### src/rtl/sio_frame_ctrl_pkg.sv
// ============================================================================
//  Module      : sio_frame_ctrl_pkg
//  Description : State encoding, status codes, SIO reply bytes and checksum step
//  Revision    : 1.0 - initial release
// ============================================================================
`default_nettype none

package sio_frame_ctrl_pkg;

    typedef enum logic [3:0] {
        S_IDLE     = 4'd0,
        S_TX_RD    = 4'd1,
        S_TX_PUT   = 4'd2,
        S_TX_WAIT  = 4'd3,
        S_TX_CSUM  = 4'd4,
        S_TX_CWAIT = 4'd5,
        S_TX_DRAIN = 4'd6,
        S_RX_ACK   = 4'd7,
        S_RX_CMPL  = 4'd8,
        S_RX_DATA  = 4'd9,
        S_RX_CSUM  = 4'd10,
        S_FIN      = 4'd11
    } sio_state_e;

    localparam logic [2:0] STAT_OK      = 3'd0;
    localparam logic [2:0] STAT_NAK     = 3'd1;
    localparam logic [2:0] STAT_FRAMERR = 3'd2;
    localparam logic [2:0] STAT_CSUM    = 3'd3;
    localparam logic [2:0] STAT_TIMEOUT = 3'd4;
    localparam logic [2:0] STAT_BADLEN  = 3'd5;

    localparam logic [7:0] SIO_ACK  = 8'h41;
    localparam logic [7:0] SIO_CMPL = 8'h43;

    // Carry out of bit 7 is folded back into bit 0 (0xFF + 0x01 -> 0x01).
    function automatic logic [7:0] csum_step(input logic [7:0] acc, input logic [7:0] b);
        logic [8:0] s;
        s = {1'b0, acc} + {1'b0, b};
        return s[7:0] + {7'd0, s[8]};
    endfunction

endpackage

`default_nettype wire

### src/rtl/sio_frame_ctrl_csum.sv
// ============================================================================
//  Module      : sio_frame_ctrl_csum
//  Description : End-around-carry checksum accumulator for SIO frames
//  Revision    : 1.0 - initial release
// ============================================================================
`default_nettype none

module sio_frame_ctrl_csum
    import sio_frame_ctrl_pkg::*;
(
    input  logic       clk,
    input  logic       reset,
    input  logic       enp,
    input  logic       clr,
    input  logic       add,
    input  logic [7:0] data,
    output logic [7:0] csum
);

    logic [7:0] csum_q;
    logic [7:0] csum_d;

    always_comb begin
        csum_d = csum_q;
        if (enp) begin
            if (clr) begin
                csum_d = 8'h00;
            end else if (add) begin
                csum_d = csum_step(csum_q, data);
            end
        end
    end

    always_ff @(posedge clk) begin
        if (reset) begin
            csum_q <= 8'h00;
        end else begin
            csum_q <= csum_d;
        end
    end

    assign csum = csum_q;

endmodule

`default_nettype wire

### src/rtl/sio_frame_ctrl.sv
// ============================================================================
//  Module      : sio_frame_ctrl
//  Description : Sequences one half-duplex SIO command/reply transaction on SER_core
//  Revision    : 1.0 - initial release
// ============================================================================
`default_nettype none

module sio_frame_ctrl
    import sio_frame_ctrl_pkg::*;
#(
    parameter int          BUF_DEPTH = 128,
    parameter int          ADDR_W    = 7,
    parameter logic [15:0] TIMEOUT   = 16'hFFFF
) (
    input  logic              clk,
    input  logic              reset,
    input  logic              enp,
    input  logic              bufWr,
    input  logic [ADDR_W-1:0] bufAddr,
    input  logic [7:0]        bufWData,
    output logic [7:0]        bufRData,
    input  logic [7:0]        txLen,
    input  logic [7:0]        rxLen,
    input  logic              start,
    output logic              busy,
    output logic              done,
    output logic [2:0]        status,
    output logic [7:0]        serDw,
    output logic              serAddrDw,
    input  logic              sdoCompl,
    input  logic              sdoFinish,
    input  logic              sdiCompl,
    input  logic              framerr,
    input  logic [7:0]        serDr
);

    localparam logic [8:0] C_DEPTH = 9'(BUF_DEPTH);

    sio_state_e        state_q, state_d;
    logic [8:0]        idx_q, idx_d;
    logic [15:0]       timer_q, timer_d;
    logic [2:0]        status_q, status_d;
    logic              busy_q, busy_d;
    logic [7:0]        ser_dw_q, ser_dw_d;
    logic [7:0]        buf_rdata_q, buf_rdata_d;

    logic [7:0]        mem [BUF_DEPTH];
    logic              mem_we;
    logic [ADDR_W-1:0] mem_waddr;
    logic [7:0]        mem_wdata;

    logic              csum_clr;
    logic              csum_add;
    logic [7:0]        csum_byte;
    logic [7:0]        csum;
    logic              len_bad;

    assign len_bad = (txLen == 8'd0) || ({1'b0, txLen} > C_DEPTH) || ({1'b0, rxLen} > C_DEPTH);

    always_comb begin
        state_d     = state_q;
        idx_d       = idx_q;
        timer_d     = timer_q;
        status_d    = status_q;
        busy_d      = busy_q;
        ser_dw_d    = ser_dw_q;
        buf_rdata_d = buf_rdata_q;
        mem_we      = 1'b0;
        mem_waddr   = bufAddr;
        mem_wdata   = bufWData;
        csum_clr    = 1'b0;
        csum_add    = 1'b0;
        csum_byte   = ser_dw_q;

        if (enp) begin
            buf_rdata_d = mem[bufAddr];
            mem_we      = bufWr && !busy_q;

            case (state_q)
                S_IDLE: begin
                    if (start) begin
                        if (len_bad) begin
                            status_d = STAT_BADLEN;
                            state_d  = S_FIN;
                        end else begin
                            status_d = STAT_OK;
                            busy_d   = 1'b1;
                            idx_d    = 9'd0;
                            csum_clr = 1'b1;
                            state_d  = S_TX_RD;
                        end
                    end
                end
                S_TX_RD: begin
                    ser_dw_d = mem[idx_q[ADDR_W-1:0]];
                    state_d  = S_TX_PUT;
                end
                S_TX_PUT: begin
                    csum_add = 1'b1;
                    idx_d    = idx_q + 9'd1;
                    state_d  = S_TX_WAIT;
                end
                S_TX_WAIT: begin
                    if (sdoCompl) begin
                        if (idx_q < {1'b0, txLen}) begin
                            state_d = S_TX_RD;
                        end else begin
                            ser_dw_d = csum;
                            state_d  = S_TX_CSUM;
                        end
                    end
                end
                S_TX_CSUM: state_d = S_TX_CWAIT;
                S_TX_CWAIT: begin
                    if (sdoCompl) state_d = S_TX_DRAIN;
                end
                S_TX_DRAIN: begin
                    if (sdoFinish) begin
                        timer_d = 16'd0;
                        state_d = S_RX_ACK;
                    end
                end
                S_RX_ACK, S_RX_CMPL, S_RX_DATA, S_RX_CSUM: begin
                    // A framing error wins over a byte completing in the same tick.
                    if (framerr) begin
                        status_d = STAT_FRAMERR;
                        state_d  = S_FIN;
                    end else if (sdiCompl) begin
                        timer_d = 16'd0;
                        case (state_q)
                            S_RX_ACK: begin
                                if (serDr == SIO_ACK) begin
                                    state_d = S_RX_CMPL;
                                end else begin
                                    status_d = STAT_NAK;
                                    state_d  = S_FIN;
                                end
                            end
                            S_RX_CMPL: begin
                                if (serDr != SIO_CMPL) begin
                                    status_d = STAT_NAK;
                                    state_d  = S_FIN;
                                end else if (rxLen == 8'd0) begin
                                    state_d = S_FIN;
                                end else begin
                                    csum_clr = 1'b1;
                                    idx_d    = 9'd0;
                                    state_d  = S_RX_DATA;
                                end
                            end
                            S_RX_DATA: begin
                                mem_we    = 1'b1;
                                mem_waddr = idx_q[ADDR_W-1:0];
                                mem_wdata = serDr;
                                csum_add  = 1'b1;
                                csum_byte = serDr;
                                idx_d     = idx_q + 9'd1;
                                if (idx_d == {1'b0, rxLen}) state_d = S_RX_CSUM;
                            end
                            default: begin
                                status_d = (serDr == csum) ? STAT_OK : STAT_CSUM;
                                state_d  = S_FIN;
                            end
                        endcase
                    end else begin
                        timer_d = timer_q + 16'd1;
                        if (timer_d == TIMEOUT) begin
                            status_d = STAT_TIMEOUT;
                            state_d  = S_FIN;
                        end
                    end
                end
                S_FIN: begin
                    busy_d  = 1'b0;
                    state_d = S_IDLE;
                end
                default: state_d = S_IDLE;
            endcase
        end
    end

    always_ff @(posedge clk) begin
        if (reset) begin
            state_q     <= S_IDLE;
            idx_q       <= 9'd0;
            timer_q     <= 16'd0;
            status_q    <= STAT_OK;
            busy_q      <= 1'b0;
            ser_dw_q    <= 8'h00;
            buf_rdata_q <= 8'h00;
        end else begin
            state_q     <= state_d;
            idx_q       <= idx_d;
            timer_q     <= timer_d;
            status_q    <= status_d;
            busy_q      <= busy_d;
            ser_dw_q    <= ser_dw_d;
            buf_rdata_q <= buf_rdata_d;
        end
    end

    // Buffer contents deliberately survive reset.
    always_ff @(posedge clk) begin
        if (mem_we) mem[mem_waddr] <= mem_wdata;
    end

    sio_frame_ctrl_csum u_csum (
        .clk   (clk),
        .reset (reset),
        .enp   (enp),
        .clr   (csum_clr),
        .add   (csum_add),
        .data  (csum_byte),
        .csum  (csum)
    );

    assign bufRData  = buf_rdata_q;
    assign busy      = busy_q;
    assign done      = (state_q == S_FIN);
    assign status    = status_q;
    assign serDw     = ser_dw_q;
    assign serAddrDw = (state_q == S_TX_PUT) || (state_q == S_TX_CSUM);

endmodule

`default_nettype wire

### config.mk
export PLATFORM = asap7
export DESIGN_NAME = sio_frame_ctrl
export DESIGN_NICKNAME = d
export VERILOG_FILES = /design/src/rtl/sio_frame_ctrl_pkg.sv /design/src/rtl/sio_frame_ctrl_csum.sv /design/src/rtl/sio_frame_ctrl.sv
export SDC_FILE = /design/constraint.sdc
export NUM_CORES = 1
export LEC_CHECK = 0
export BUFFER_PORTS_ARGS = -buffer_cell BUFx4_ASAP7_75t_R
export CORE_MARGIN = 1
export CORE_UTILIZATION = 35
export CORNER = BC
export CTS_CLUSTER_SIZE = 20
export DETAILED_ROUTE_END_ITERATION = 12
export SYNTH_ARGS = -nofsm -noshare
export SYNTH_HDL_FRONTEND = slang
export SYNTH_HIERARCHICAL = 1
export SYNTH_MINIMUM_KEEP_SIZE = 0
export SYNTH_SLANG_ARGS = --single-unit
### constraint.sdc
# times in ps, capacitances in fF
create_clock -name clk -period 1230 [get_ports clk]
set_clock_uncertainty 10 [all_clocks]
set_input_delay 123 -clock clk [delete_from_list [all_inputs] [get_ports clk]]
set_output_delay 123 -clock clk [all_outputs]
set_load 5 [all_outputs]
==> results.txt, run 1 <==
Boundary Pins - 70
Clock transition at the registers of the reported paths - 13 ps
Top fanout value on the critical path - 107
Worst VDD drop - 2.02 mV
Via count of the first global-routing pass - 60400
Crit share post-route - 54.5%
Register bit total from synthesis - 1088
Distinct cells, synth - 51
Horiz. Die Dim - 54.8 µm
Die outline area - 3000 µm²
Synthesized area - 975 µm²
Transition at the pin with the smallest max-transition slack - 392 ps
Filler Cell Count - 12600
Post-CTS setup buffer count - 0
WL per Instance - 3.44 µm
Worst relative slew slack - -22.4%
Critical Path RT - 1296 ps
Number of nets in the synthesized netlist - 8134
Gpl congestion - 0.601
Growth of design area from synthesis to finish - -2.40%
Inserted Clock Buffers - 61
Final antenna-violating net count - 0
Number of vias in the routed layout - 72300
Share of flip-flops with an asynchronous set or reset - 0%
Capture point of the worst path - serDw[5]$_SDFFE_PP0P_
Worst path max stage delay - 119 ps
Wire length of the first global-routing pass - 38800 µm
Number of input and output port buffers inserted - 69
Setup TNS after final layout - 0 ps
Largest net degree at the start of global routing - 134
Root buffer cell - BUFx16f
Number of violations of the max-capacitance limit - 0
Mean instance size in the synthesized netlist - 0.121 µm²
# resized after CTS - 0
Shortest period the worst path allows - 671 ps
Path category of the worst min-delay check - reg -> reg
Hold Vio Cnt, Final - 0
Number of sinks driven by the clock tree - 1088
DPL Wire Length - 17200 µm
Number of detailed-routing iterations run before antenna repair - 5
Terminus of the critical flop-to-flop path - serDw[5]$_SDFFE_PP0P_
Leakage power figure - 0.669 µW
Crit start category - flop
Crit Path Category - reg -> reg
Top Family by Delay on Critical Path - compound AO/OA/AOI/OAI gates
Result of the run - finished, violations left
Clock tree from TritonCTS - done
Crit path capture type - flop
Sequential Area - 317 µm²
Hold path cells - 1
Share of cells above drive strength 1 - 36.2%
R2R Setup Slk - 559 ps
Logic depth of the worst register-to-register path - 9
Post-route worst setup slack - 559 ps
Total of hold buffers inserted after clock tree synthesis - 0
Total power consumption of the routed design - 3300 µW
Remaining global-route overflow - 0
N_diodes - 0
Clock latency on the worst-skew pair - 85 ps
Pins over their slew limit - 183
DRC - 0
Std-Cell Core Area - 2770 µm²
Number of violations reported at the end of detailed-routing iteration 0 - 1887
Max H-tree Level - 2
Cell Pwr Density - 3470 nW/µm²
Number of core rows - 195
Critical-path cell with the highest stage delay - NOR2x2
Predominant post-synthesis flop cell - DFFHQNx1
Starting density of the core - 35.1%
Combined global-route utilization of all metal layers - 10.5%
Chain of cells forming the critical path - BUFx6f > NOR2x2 > BUFx3 > OA211x2 > OR4x1 > OA211x2 > AO32x1 > AO22x1 > OA31x2
Combined area of the multi-input logic cells - 545 µm²
Maximum number of buffers from clock root to sink - 3
Violated checks - max-slew violations
Cell occurring most often along the worst timing path - OA211x2
Die H - 54.8 µm
Setup slack at placement - 637 ps
Total of warnings raised by yosys - 33
Arr. time, crit path - 736 ps
Routed Wire Length - 27800 µm
Post-synthesis cell count - 8084
Final #Nets - 7515
Final-report setup violation count - 0
Register area share after synthesis - 32.6%
Vias per inst - 8.95
F_max - 1490 MHz
Setup repair after global routing missed its margin - no
Crit path buffers/inverters - 2
Worst path depth - 9
==> cell type report <==
cell class                      count  share of cell area [%]
Inverter                          650                    3.02
Clock inverter                      1                  0.0153
Clock buffer                       83                    3.05
Tap cell                          587                    1.80
Multi-Input combinational cell   5527                    57.3
Sequential cell                  1088                    33.4
Timing Repair Buffer              137                    1.50
==> Yosys cell counts (all sizes together) (48+ instances only) <==
| cell | n | share of area, % |
|---|---|---|
| NOR2 | 186 | 1.7 |
| AO32 | 49 | 0.59 |
| OR3 | 238 | 2.1 |
| DFFHQN | 1088 | 33 |
| BUF | 819 | 8.7 |
| AND2 | 53 | 0.48 |
| OA21 | 1281 | 13 |
| AO221 | 48 | 0.72 |
| OA211 | 865 | 10 |
| INV | 650 | 2.9 |
| NAND2 | 1963 | 18 |
| AO21 | 396 | 3.6 |
| OR4 | 71 | 0.74 |
| OR2 | 148 | 1.3 |
==> worst register-to-register path, stage by stage, from the launching register on <==
cell and delay, ps:
DFFHQNx3 89, BUFx6f 71, NOR2x2 209, BUFx3 72, OA211x2 93, OR4x1 27
OA211x2 27, AO32x1 27, AO22x1 21, OA31x2 18
==> power breakdown <==
| group | switching (µW) | total [µW] | internal (µW) | leakage, µW |
|---|---|---|---|---|
| Combinational | 285 | 585 | 299 | 0.499 |
| Sequential | 74.7 | 1520 | 1450 | 0.140 |
| Clock | 492 | 1200 | 704 | 0.0297 |
==> flip-flops by register name (all words and copies together) (netlist names), named ones only <==
| register | flops |
|---|---|
| mem | 1024 |
| timer_q | 16 |
| idx_q | 9 |
| bufRData | 8 |
| serDw | 8 |
| u_csum/csum | 8 |
| state_q | 4 |
| status | 3 |
| busy | 1 |
==> per-layer routing <==
metal	track usage (%)	share of wire, %	vias up	routed length (µm)
M2	24.7	38	40800	10500
M4	3.03	12	386	3260
M5	1.65	2.2	2	600
M6	0	0.014	0	4
M1	-	-	26000	-
M7	0	0	-	0
M3	21.7	48	5088	13400
==> worst min-delay path by stage <==
stage / start / endpoint
final: u_csum/csum[7]$_SDFFE_PP0P_ / u_csum/csum[7]$_SDFFE_PP0P_
after global routing: u_csum/csum[7]$_SDFFE_PP0P_ / u_csum/csum[7]$_SDFFE_PP0P_
after CTS: u_csum/csum[7]$_SDFFE_PP0P_ / u_csum/csum[7]$_SDFFE_PP0P_
after detailed placement: u_csum/csum[7]$_SDFFE_PP0P_ / u_csum/csum[7]$_SDFFE_PP0P_
after global placement: u_csum/csum[7]$_SDFFE_PP0P_ / u_csum/csum[7]$_SDFFE_PP0P_
after floorplan: u_csum/csum[7]$_SDFFE_PP0P_ / u_csum/csum[7]$_SDFFE_PP0P_
==> cell families (layout without fill, tap and decap cells) <==
family	count (synthesis)	after routing	synth area share, %
simple gates	2750	2750	25.1
compound gates	2727	2727	29.9
buf+inv	1469	871	11.6
flops	1088	1088	32.6
xor+xnor	42	42	0.699
fa+ha+maj	8	8	0.123
==> stage by stage <==
stage	area (µm²)	hold WS (ps)	utilization, %	cells
global route	951	31.9	34.3	8073
global placement	922	30.7	33.2	7988
detailed placement	922	30.5	33.2	7988
floorplan	975	28.9	-	8084
finish	951	30.9	34.3	8073
CTS	951	30.9	34.3	8072
==> placed cells by master, fill, tap and decap left out, drive strengths merged, types with 71 or more instances in the layout <==
master	Yosys	routed
DFFHQN	1088	1088
BUF	819	220
OR2	148	148
OA21	1281	1281
OA211	865	865
INV	650	651
NAND2	1963	1963
NOR2	186	186
AO21	396	396
OR4	71	71
OR3	238	238
(Power assumes the default switching activity.)
==> inputs of run 2 (changes only) <==
Clock period 1230 ps to 610 ps, I/O delays scaled along.
==> results.txt, run 2 (synthesis results as in run 1) <==
Transition at the pin with the smallest max-transition slack - 338 ps
Number of detailed-routing iterations run before antenna repair - 4
Final #Nets - 7566
Worst relative slew slack - -5.62%
Arr. time, crit path - 542 ps
Final-report setup violation count - 0
Clock tree from TritonCTS - done
Critical Path RT - 673 ps
Vias per inst - 8.87
Leakage power figure - 0.679 µW
Setup repair after global routing missed its margin - no
Setup TNS after final layout - 0 ps
Capture point of the worst path - serDw[6]$_SDFFE_PP0P_
Share of cells above drive strength 1 - 36.6%
Top fanout value on the critical path - 48
Growth of design area from synthesis to finish - -1.42%
Register ranked first by flip-flop count - mem
Gpl congestion - 0.602
WL per Instance - 3.40 µm
Logic depth of the worst register-to-register path - 10
Number of input and output port buffers inserted - 69
Wire length of the first global-routing pass - 38800 µm
Starting density of the core - 35.1%
Total of hold buffers inserted after clock tree synthesis - 5
Number of core rows - 195
Number of sinks driven by the clock tree - 1088
Cell Pwr Density - 7100 nW/µm²
Via count of the first global-routing pass - 60800
Clock transition at the registers of the reported paths - 13 ps
DRC - 0
Filler Cell Count - 12700
Die H - 54.8 µm
Regs by FF count - mem x1024, timer_q x16, idx_q x9
Crit Path Category - reg -> reg
Violated checks - max-slew violations
Number of vias in the routed layout - 72100
Commonest non-fill, non-tap cell in the layout - NAND2x1
Crit share post-route - 78.5%
Clock latency on the worst-skew pair - 85 ps
Worst VDD drop - 3.42 mV
Routed Wire Length - 27600 µm
Pins over their slew limit - 22
N_diodes - 0
DPL Wire Length - 17400 µm
F_max - 2090 MHz
Root buffer cell - BUFx16f
Terminus of the critical flop-to-flop path - serDw[6]$_SDFFE_PP0P_
Shortest period the worst path allows - 479 ps
Boundary Pins - 70
Remaining global-route overflow - 0
Combined area of the multi-input logic cells - 545 µm²
Final core utilization - 34.6%
Largest net degree at the start of global routing - 153
Combined global-route utilization of all metal layers - 10.5%
Std-Cell Core Area - 2770 µm²
R2R Setup Slk - 131 ps
Result of the run - finished, violations left
Path category of the worst min-delay check - in -> reg
Final antenna-violating net count - 0
Crit start category - flop
Number of violations reported at the end of detailed-routing iteration 0 - 1934
Number of flip-flops in the largest register - 1024
# resized after CTS - 0
Post-CTS setup buffer count - 0
Hold Vio Cnt, Final - 0
Crit path capture type - flop
Max H-tree Level - 3
Die outline area - 3000 µm²
Inserted Clock Buffers - 66
Horiz. Die Dim - 54.8 µm
Commonest cells after routing, fill and taps aside - 1936 x NAND2x1, 1281 x OA21x2, 1086 x DFFHQNx1
Sequential Area - 317 µm²
Worst hold path startpoint - framerr
Maximum number of buffers from clock root to sink - 3
Number of violations of the max-capacitance limit - 0
run 2: cell types whose count changed in the layout (fill, tap and decap cells not counted):
cell / delta
BUFx6f: +26
BUFx12: +1
CKINVDCx8: +1
INVx3: +3
BUFx16f: +4
BUFx2: +3
BUFx4f: -2
BUFx24: +6
BUFx3: +13
run 2: per-stage QoR:
step	instances	hold WS (ps)	total power (µW)	cell area [µm²]	setup WS, ps
2_1_floorplan	8084	28.9	4170	975	179
5_1_grt	8128	16.9	6950	961	131
3_5_place_dp	8028	30.3	4320	927	146
4_1_cts	8126	0.371	6810	960	146
3_3_place_gp	8028	30.5	4310	927	139
6_report	8128	22.6	6820	961	131
run 2: worst min-delay path by stage:
stage | end | slack (ps) | depth (start not counted)
after floorplan | u_csum/csum[7]$_SDFFE_PP0P_ | 29 | 1
after global placement | timer_q[11]$_SDFFE_PP0P_ | 30 | 1
after detailed placement | timer_q[11]$_SDFFE_PP0P_ | 30 | 1
after CTS | status[2]$_SDFFE_PP0P_ | 0.4 | 5
after global routing | status[2]$_SDFFE_PP0P_ | 17 | 5
final | status[2]$_SDFFE_PP0P_ | 23 | 5
run 2: power by group:
group	switching [µW]	internal (µW)
Sequential	152	2920
Combinational	573	605
Clock	1010	1560
run 2: layer usage:
metal	routed length [µm]	global-route usage [%]	vias up
M7	0	0	-
M6	0	0	2
M5	851	2.21	4
M4	3170	3.08	421
M3	13000	21.1	4869
M2	10600	24.8	40700
M1	-	-	26100
run 2: final cells by class:
type | count | area share [%]
timing repair buffer | 183 | 2.12
tap | 587 | 1.78
clock buffer | 88 | 3.32
sequential | 1088 | 33.0
multi-input combinational | 5527 | 56.7
inverter | 650 | 2.99
clock inverter | 5 | 0.0713
run 2: critical path, stage by stage, from the launching register on:
cell      delay [ps]
DFFHQNx1          42
INVx2              6
BUFx3             30
AND2x2            69
BUFx6f            39
OA211x2           66
OR4x1             25
AO21x1            26
AND4x1            17
OA21x2            22
OA31x2            18
